--- src/rtl/mod16_down_counter.sv ---
// Synchronous modulo-MODULUS down counter with parallel load, one-shot stop and
// a combinational borrow (tc) so stages cascade into wider counters and timers.
module mod16_down_counter #(
    parameter int WIDTH   = 4,
    parameter int MODULUS = 16
) (
    input  logic             clk,
    input  logic             rst,
    input  logic             en,
    input  logic             load,
    input  logic [WIDTH-1:0] d,
    input  logic             oneshot,
    output logic [WIDTH-1:0] q,
    output logic             tc,
    output logic             done,
    output logic             dbg_state
);

    // Handshake: none. en and load are level strobes sampled on each falling
    // edge of clk; priority is rst > load > en > hold. tc = en & (q == 0).

    typedef enum logic {
        COUNTING = 1'b0,
        EXPIRED  = 1'b1
    } state_t;

    localparam logic [WIDTH-1:0] MAX_COUNT = WIDTH'(MODULUS - 1);
    localparam logic [WIDTH-1:0] ONE       = WIDTH'(1);

    state_t           r_state;
    logic [WIDTH-1:0] r_q;
    logic             r_done;

    logic             w_zero;
    logic [WIDTH-1:0] w_load_val;

    assign w_zero     = (r_q == '0);
    // Out-of-range load values saturate so q never leaves 0..MODULUS-1.
    assign w_load_val = (d > MAX_COUNT) ? MAX_COUNT : d;

    always_ff @(negedge clk) begin
        if (rst) begin
            r_q     <= MAX_COUNT;
            r_state <= COUNTING;
            r_done  <= 1'b0;
        end else if (load) begin
            r_q     <= w_load_val;
            r_state <= COUNTING;
            r_done  <= 1'b0;
        end else if (en) begin
            if (!w_zero) begin
                r_q <= r_q - ONE;
            end else if (oneshot) begin
                // Stop at zero; done stays set until the next load or reset.
                r_state <= EXPIRED;
                r_done  <= 1'b1;
            end else begin
                r_q <= MAX_COUNT;
            end
        end
    end

    assign q         = r_q;
    assign done      = r_done;
    assign tc        = en & w_zero;
    assign dbg_state = r_state;

endmodule

--- config.mk ---
export PLATFORM = asap7
export DESIGN_NAME = mod16_down_counter
export DESIGN_NICKNAME = d
export VERILOG_FILES = /design/src/rtl/mod16_down_counter.sv
export SDC_FILE = /design/constraint.sdc
export NUM_CORES = 1
export LEC_CHECK = 0
export BUFFER_PORTS_ARGS = -buffer_cell BUFx4_ASAP7_75t_R
export CORE_AREA = 1 1 5.1 5.3
export CORNER = BC
export DETAILED_ROUTE_END_ITERATION = 8
export DIE_AREA = 0 0 6.1 6.3
export GPL_ROUTABILITY_DRIVEN = 0
export SYNTH_ARGS = -nofsm -noshare
export SYNTH_HDL_FRONTEND = slang
export SYNTH_SLANG_ARGS = --single-unit
--- constraint.sdc ---
# times in ps, capacitances in fF
create_clock -name clk -period 160 [get_ports clk]
set_input_delay 32 -clock clk [delete_from_list [all_inputs] [get_ports clk]]
set_output_delay 32 -clock clk [all_outputs]
set_load 10 [all_outputs]
# --- After elaboration in Yosys (flattened, before gate mapping) ---
# Cells that the tools add are included.
totals:
  in_bits: 9
  regBits: 5
  elab_cells: 14
  out_inout_bits: 7
classes:
  n_bitwise: 1
  n_addsub: 1
  n_eq_ne: 1
  n_reduce_logical: 5
  n_mux: 4
ops:
  columns: ["op", "n"]
  rows:
  - ["two-way mux 4 bit", 4]
  - ["zero test 4 bit", 1]
  - ["subtractor 4 x 1 -> 4 bit (second input constant)", 1]
  - ["inequality test 3 bit (second input constant)", 1]
  - ["AND reduction 3 bit", 1]
  - ["AND reduction 2 bit", 1]
  - ["nonzero test 2 bit", 1]
  - ["OR reduction 2 bit", 1]
  - ["AND 1 bit", 1]

# --- Depth between registers and ports, before layout ---
# Gate-level depths: netlist (run 1).
logic_depth:
  word_depth: 4
  depth_mapped: 4
  ltp_nobuf: 3

==> results of run 1 <==
how the worst min path moves through the flow:
stage	endpoint	slack, ps	start	cells past startpoint
after floorplan	done	64	done	3
after global placement	done	62	done	4
after detailed placement	done	62	done	4
after CTS	done	75	done	5
after global routing	done	78	done	5
final	done	75	done	5
cells in the mapped netlist, drive strengths merged (2+ instances only):
cell type	instances
AND3	3
AND5	2
AO21	3
AO221	2
BUF	4
DFFLQN	5
INV	10
NOR2	3
OA21	2
OR2	2
cell type report:
cell class	instances	area share, %
Multi-Input combinational cell	26	31.8
Sequential cell	5	14.0
Timing Repair Buffer	30	35.5
Clock buffer	4	4.25
Inverter	10	6.17
Tap cell	30	8.23
per-layer routing:
metal  track usage, %  part of all wire [%]
M2               9.10                    40
M3               7.08                    43
M4               1.72                   9.9
M5               4.03                   6.6
M6                  0                     0
M7                  0                     0
power by group through the flow:
stage | clock network (uW) | registers, uW | logic [uW]
floorplan | 0 | 55.4 | 38.3
global placement | 0 | 53.7 | 58.6
detailed placement | 0 | 53.7 | 58.6
CTS | 88.9 | 52.9 | 70.5
global route | 90.8 | 53.1 | 72.4
finish | 88.2 | 52.9 | 70.4
flip-flops by register name, indices dropped and copies added (netlist names):
signal,count
done,1
q,4
tightest hold or removal path: stages, from the launching register on:
cell      delay (ps)
DFFLQNx1          40
INVx3              9
BUFx3             12
BUFx3             11
AOI21x1            5
NOR2x1             6
what timing repair did:
action / CTS / global route
resized for setup: 28 / 1
setup buffers: 4 / 0
hold endpoints to repair: 0 / 0
pin swaps: 3 / 1
setup endpoints to repair: 12 / 9
kinds of logic after synthesis:
group           Yosys count  share of synthesized area, %
compound gates           11                          24.6
simple gates             15                          31.4
flops                     5                          27.3
buf+inv                  14                          16.7
placed cells by master, fill, tap and decap left out, types with 2 or more instances in the layout:
master	n
OR2x2	2
AND5x2	2
BUFx2	3
INVx1	3
BUFx3	12
DFFLQNx1	3
BUFx6f	9
BUFx4	5
DFFLQNx2	2
AND3x4	2
AO21x1	3
INVx3	2
OA21x2	2
AO221x1	2
BUFx12f	3
NOR2x1	3
INVx2	3
metrics by stage:
stage	setup TNS [ps]	power, uW	hold WS, ps	instance area, um2	worst slack (ps)
2_1_floorplan	-281	93.7	64.2	6.01	-55.2
3_3_place_gp	-477	112	61.8	8.82	-59.5
3_5_place_dp	-478	112	62.3	8.82	-60.8
4_1_cts	-449	212	75.3	10.5	-83.4
5_1_grt	-471	216	77.7	10.6	-87.2
6_report	-448	212	74.9	10.6	-83.0
==> impl_metrics.json, run 1 <==
{
  "status": "complete, but fails checks",
  "violations": "setup timing",
  "utilization_pct": 64.8,
  "synth_nets": 54,
  "drt_iter0_markers": 6,
  "ys_seq_elements": 5,
  "core_um2": 16.4,
  "pwr-share-seq_pct": 25.0,
  "cts_tree": "done",
  "clock-sinks": 5,
  "worstPathArrival_ps": 211,
  "setup_ws_ps": -83.0,
  "ys_async_sr_fraction_pct": 0,
  "hold_path_class": "flop to flop",
  "antenna_left": 0,
  "root_buffer": "BUFx2",
  "setup_viol": 9,
  "cpLargestDelayFamily": "simple AND/OR/NAND/NOR gates",
  "synth_area_um2": 5.34,
  "yosysWarnings": 1,
  "grt_max_degree": 7,
  "criticalPathCategory": "flop to primary output",
  "drc": 0,
  "crit_path_start_kind": "flop",
  "slew_viol_final": 0,
  "start_util_pct": 32.5,
  "dp_hpwl_um": 97.7,
  "cts_buffers": 3,
  "die_y_um": 6.30,
  "first_pass_iters": 2,
  "ff_latch_area_um2": 1.49,
  "drive_gt1_share_pct": 69.3,
  "wl_m4_um": 12,
  "grt_usage_pct": 4.38,
  "crit_start": "q[1]",
  "seq_area_frac_synth_pct": 27.3,
  "cts.clk_slew.worst_paths_ps": 9,
  "synth.avg_cell_area_um2": 0.119,
  "m3WireLength_um": 52,
  "cp_common_cell": "AND3x4",
  "vias": 514,
  "synth.area.top_cells": "DFFLQNx1, INVx1, AND5x2, AO221x1, BUFx6f",
  "multi_input_area_um2": 3.38,
  "syn_inst": 45,
  "cp_cell_sequence": "AND3x4 > AND3x4 > BUFx12f",
  "die_area_um2": 38.4,
  "dieWidth_um": 6.10,
  "post_drt_via_cell_ratio": 4.90,
  "ys_types": 23,
  "p_leak_uw": 0.00779,
  "end_kind": "primary output",
  "critPathRequiredTime_ps": 128,
  "r2r_start": "q[0]",
  "p_sw_uw": 57.6,
  "fillerInstances": 96,
  "cts_buffer_depth": 2,
  "p_int_uw": 154,
  "grt-ovfl-total": 0,
  "stdcell_count": 105,
  "crit_path_end": "tc",
  "wl_per_cell_um": 1.15,
  "netlist.area_leader.share_pct": 27.3,
  "layout.nets": 85,
  "power.density_nw_per_um2": 19900,
  "slew_headroom_pct": 92.6,
  "synthFlopType": "DFFLQNx1",
  "r2r_cells": 6,
  "critPathSlowestCell": "DFFLQNx1",
  "ir_worst_vdd_mv": 3.93,
  "tightest_slew_ps": 23.7,
  "m2_length_um": 48,
  "cts.hold.buffers_added": 0,
  "place_inst": 98,
  "path_max_fanout": 2,
  "crit_buf_inv": 1,
  "rows": 15,
  "diodes": 0,
  "io_buffers": 15,
  "rrSetupSlack_ps": 13,
  "pwr-share-clk_pct": 41.7,
  "htree_levels": 1,
  "reg2reg_to": "done",
  "max_stage_delay_ps": 42,
  "switching_share_pct": 27.2,
  "hold_viol_final": 0,
  "grt_pass1_vias": 481,
  "cap_violations": 0,
  "clk_latency_ps": 28,
  "ios": 16,
  "worst_clock_skew_ps": 1.56,
  "grt_first_pass_wirelength_um": 198,
  "syn2layout_area_growth_pct": 99.2,
  "routed_wl_um": 121,
  "rsz0062_at_grt": "yes",
  "post-synth-top-area-cell": "DFFLQNx1",
  "cp.depth": 3,
  "pwr-share-comb_pct": 33.3
}
Power figures use the tool's default switching activity.
==> run 2: changes to the inputs <==
--- a/config.mk
+++ b/config.mk
@@ -11,6 +11,9 @@
 export DETAILED_ROUTE_END_ITERATION = 8
 export DIE_AREA = 0 0 6.1 6.3
 export GPL_ROUTABILITY_DRIVEN = 0
+export RECOVER_POWER = 100
+export SLEW_MARGIN = 20
 export SYNTH_ARGS = -nofsm -noshare
 export SYNTH_HDL_FRONTEND = slang
 export SYNTH_SLANG_ARGS = --single-unit
+export TNS_END_PERCENT = 20
==> run 2 against run 1 <==
Compared with the run above:
- highest routed layer unchanged
- cell area is 11% lower
- non-clock buffer count is 3 lower
- sequential cell count stayed put
- core utilization is 6.8 points lower
- global-route usage is 0.076 points lower
- setup slack better by 1.1 ps
- via count is 7.0% lower
- the flow still finishes with violations (setup timing)
- worst hold slack worse by 10 ps
- count of clock-buffer cells in the layout stayed put
==> impl_metrics.json, run 2 (same netlist as run 1, synthesis figures left out) <==
{
  "cts.hold.buffers_added": 0,
  "dieWidth_um": 6.10,
  "antenna_left": 0,
  "grt-ovfl-total": 0,
  "start_util_pct": 32.5,
  "ir_worst_vdd_mv": 3.51,
  "vias": 478,
  "switching_share_pct": 32.4,
  "clock-sinks": 5,
  "core_um2": 16.4,
  "setup_viol": 12,
  "syn2layout_area_growth_pct": 78.2,
  "criticalPathCategory": "flop to primary output",
  "clk_latency_ps": 27,
  "pwr-share-seq_pct": 31.4,
  "p_leak_uw": 0.00661,
  "htree_levels": 1,
  "largest_register_ffs": 4,
  "p_int_uw": 113,
  "drive_gt1_share_pct": 63.9,
  "hold_path_class": "flop to flop",
  "diodes": 0,
  "drc": 0,
  "grt_pass1_vias": 495,
  "post_drt_via_cell_ratio": 4.69,
  "placed_area_um2": 8.60,
  "layout.nets": 82,
  "routed_wl_um": 119,
  "worst_clock_skew_ps": 1.41,
  "rsz0062_at_grt": "yes",
  "worstPathArrival_ps": 210,
  "grt_usage_pct": 4.31,
  "tightest_slew_ps": 23.8,
  "path_max_fanout": 2,
  "p_sw_uw": 54.2,
  "die_y_um": 6.30,
  "grtUsagem3_pct": 7.00,
  "power.density_nw_per_um2": 17600,
  "mostFrequentLayoutCells": "BUFx3, BUFx4, BUFx6f",
  "cap_violations": 0,
  "use_m4_pct": 3.33,
  "pwr-share-comb_pct": 36.7,
  "place_ws_ps": -60.4,
  "status": "complete, but fails checks",
  "cts_buffers": 3,
  "cts_setup_buffers": 0,
  "root_buffer": "BUFx2",
  "slew_viol_final": 0,
  "io_buffers": 15,
  "ios": 16,
  "setup_ws_ps": -81.9,
  "critPathRequiredTime_ps": 128,
  "hold_viol_final": 0,
  "violations": "setup timing",
  "layout_commonest_cell": "BUFx3",
  "grt_busiest_layer": "M2",
  "end_kind": "primary output",
  "cts_tree": "done",
  "crit_path_start_kind": "flop",
  "grt_first_pass_wirelength_um": 196,
  "first_pass_iters": 2,
  "utilization_pct": 58.0,
  "slew_headroom_pct": 92.6,
  "wl_per_cell_um": 1.17,
  "cts_buffer_depth": 2,
  "grtUsagem2_pct": 8.09,
  "rows": 15,
  "fillerInstances": 97,
  "drt_iter0_markers": 5,
  "grt_max_degree": 8,
  "fin_area_um2": 9.51,
  "pwr-share-clk_pct": 31.8,
  "cts.clk_slew.worst_paths_ps": 9,
  "die_area_um2": 38.4,
  "dp_hpwl_um": 99.2
}
==> run 2: worst paths after layout <==
kind | start | to | slack, ps | depth (start not counted)
setup / recovery | q[2] | tc | -82 | 3
hold / removal | done | done | 65 | 4
setup reg to reg | q[3] | q[2] | 19 | 5
hold reg to reg | done | done | 65 | 4
==> run 2: layout make-up <==
type / instances / area, um2 / share of cell area [%]
sequential: 5 / 1.47 / 15.5
clock buffer: 4 / 0.292 / 3.07
tap: 30 / 0.875 / 9.20
multi-input combinational: 26 / 3.27 / 34.4
timing repair buffer: 27 / 3.06 / 32.2
inverter: 10 / 0.539 / 5.67
==> run 2: timing repair <==
action                                  in CTS  in global routing
endpoints found under the setup margin      12                 12
gates resized for setup                     21                  1
pin swaps                                    4                  2
==> run 2: routing by layer <==
layer  vias up  routed length (um)
M7           -                   0
M6           0                   0
M5           0                   7
M4           6                  17
M3          33                  51
M2         233                  42
M1         206                   -
==> run 2: stage by stage <==
step	power, uW	instances	hold slack, ps	TNS (ps)
after detailed placement	109	98	62.3	-481
after global routing	173	102	67.1	-505
after global placement	109	98	62.1	-480
after CTS	168	102	64.9	-478
after floorplan	89.6	45	64.4	-350
final	167	102	64.5	-479
==> run 2: worst max-delay path: stages, from the launching register on <==
cell      delay [ps]
DFFLQNx2          44
AND3x4            23
AND3x4            19
BUFx12f           14
==> run 2: power by group through the flow <==
stage	combinational [uW]	sequential, uW	clock [uW]
global route	63.3	52.7	56.6
finish	61.4	52.6	53.2
global placement	55.8	53.4	0
floorplan	34.9	54.7	0
detailed placement	55.8	53.4	0
CTS	61.6	52.6	53.7
==> run 3: changes to the inputs <==
--- a/config.mk
+++ b/config.mk
@@ -11,6 +11,7 @@
 export DETAILED_ROUTE_END_ITERATION = 8
 export DIE_AREA = 0 0 6.1 6.3
 export GPL_ROUTABILITY_DRIVEN = 0
+export MAX_ROUTING_LAYER = M5
 export RECOVER_POWER = 100
 export SLEW_MARGIN = 20
 export SYNTH_ARGS = -nofsm -noshare
==> run 3 against run 2 <==
Compared with the run above:
- wire length increased by 0.84%
- clock skew is 0.081 ps higher
- non-clock buffer count is the same
- the flow still finishes with violations (setup timing)
- sequential share of layout area is essentially flat
- combinational power barely moved
==> impl_metrics.json, run 3 (same netlist as run 1, synthesis figures left out) <==
{
  "cp_common_cell": "AND3x4",
  "fin_area_um2": 9.54,
  "tightest_slew_ps": 23.8,
  "first_pass_iters": 2,
  "criticalPathCategory": "flop to primary output",
  "rows": 15,
  "cts_buffers": 3,
  "rsz0062_at_grt": "yes",
  "worst_clock_skew_ps": 1.49,
  "syn2layout_area_growth_pct": 78.7,
  "min-delay-start": "done",
  "largest_register_ffs": 4,
  "hold-path-endpoint": "done",
  "p_int_uw": 113,
  "crit_buf_inv": 1,
  "vias": 484,
  "grt-ovfl-total": 0,
  "clock-sinks": 5,
  "cpLargestDelayFamily": "flip-flops",
  "end_kind": "primary output",
  "htree_levels": 1,
  "timing.hold.ws_ps": 64.6,
  "crit_path_start_kind": "flop",
  "die_y_um": 6.30,
  "drc": 0,
  "critPathSlowestCell": "DFFLQNx2",
  "drt_iter0_markers": 1,
  "pwr-share-comb_pct": 36.8,
  "slew_viol_final": 0,
  "cp_cell_sequence": "AND3x4 > AND3x4 > BUFx12f",
  "cts.clk_slew.worst_paths_ps": 9,
  "critPathRequiredTime_ps": 128,
  "clk_latency_ps": 27,
  "r2r_start": "q[3]",
  "rrSetupSlack_ps": 20,
  "power.density_nw_per_um2": 17600,
  "root_buffer": "BUFx2",
  "worstPathArrival_ps": 209,
  "hold_viol_final": 0,
  "max_stage_delay_ps": 44,
  "routed_wl_um": 120,
  "switching_share_pct": 32.5,
  "wl_per_cell_um": 1.18,
  "antenna_left": 0,
  "diodes": 0,
  "cap_violations": 0,
  "grt_usage_pct": 5.75,
  "grt_first_pass_wirelength_um": 204,
  "violations": "setup timing",
  "setup_ws_ps": -81.2,
  "reg2reg_to": "q[2]",
  "cts_tree": "done",
  "hold_path_class": "flop to flop",
  "dp_hpwl_um": 100,
  "grt_pass1_vias": 487,
  "setup_viol": 12,
  "slew_headroom_pct": 92.6,
  "p_sw_uw": 54.4,
  "pwr-share-clk_pct": 31.9,
  "placed_area_um2": 8.60,
  "start_util_pct": 32.5,
  "dieWidth_um": 6.10,
  "path_max_fanout": 2,
  "cts_buffer_depth": 2,
  "drive_gt1_share_pct": 63.9,
  "io_buffers": 15,
  "core_um2": 16.4,
  "mostFrequentLayoutCells": "BUFx3, BUFx4, BUFx6f",
  "layout_commonest_cell": "BUFx3",
  "utilization_pct": 58.1,
  "power_uw": 168,
  "p_leak_uw": 0.00664,
  "die_area_um2": 38.4,
  "whs_path_depth": 4,
  "fin_setup_tns_ps": -481,
  "pwr-share-seq_pct": 31.4,
  "ios": 16,
  "status": "complete, but fails checks",
  "layout.nets": 82,
  "grt_max_degree": 8,
  "ir_worst_vdd_mv": 3.60,
  "r2r_cells": 5,
  "post_drt_via_cell_ratio": 4.75
}
[run 3: cell count changes in the layout (fill, tap and decap cells not counted)]
| cell | delta |
|---|---|
| BUFx4 | -1 |
| BUFx4f | +1 |
| INVx2 | -1 |
| INVx3 | +1 |
[run 3: per-stage QoR]
step / cells / worst slack [ps]
after floorplan: 45 / -55.2
after global placement: 98 / -59.7
after detailed placement: 98 / -60.3
after CTS: 102 / -81.7
after global routing: 102 / -84.3
final: 102 / -81.2
[run 3: per-layer routing]
layer | wire (um) | vias up | GRT usage [%]
M7 | 0 | - | -
M6 | 0 | 0 | -
M5 | 5 | 0 | 2.72
M4 | 11 | 6 | 2.18
M3 | 56 | 20 | 7.97
M2 | 47 | 252 | 9.01
M1 | - | 206 | -
[run 3: layout make-up]
type,instances,area [um2]
multi-input cells,26,3.27
fillers,95,6.87
clock buffers,4,0.292
well taps,30,0.875
inverters,10,0.554
repair buffers,27,3.08
flip-flops and latches,5,1.47
[run 3: timing repair]
item,in CTS,in global routing
endpoints found under the hold margin,0,0
setup buffers,0,0
resized for setup,21,3
hold buffers,0,0
endpoints found under the setup margin,12,12
pin swaps,6,0
[run 3: worst max path at each step]
stage | start | endpoint | slack (ps) | cells past startpoint
floorplan | q[1] | tc | -55 | 3
global placement | q[2] | tc | -60 | 3
detailed placement | q[1] | tc | -60 | 3
CTS | q[2] | tc | -82 | 3
global route | q[2] | tc | -84 | 3
finish | q[2] | tc | -81 | 3
[run 3: worst reg2reg max path: cells and delay by family (launching register included)]
| family | cells | stage delay [ps] |
|---|---|---|
| AO/OA/AOI/OAI | 2 | 27 |
| buffers and inverters | 2 | 31 |
| flip-flops | 1 | 40 |
| AND/OR/NAND/NOR | 1 | 32 |
[run 3: power by group through the flow]
stage	clock [uW]	sequential (uW)	combinational, uW
2_1_floorplan	0	54.7	34.9
6_report	53.4	52.6	61.6
4_1_cts	53.7	52.6	61.6
3_3_place_gp	0	53.4	55.8
3_5_place_dp	0	53.4	55.9
5_1_grt	56.0	52.7	63.6
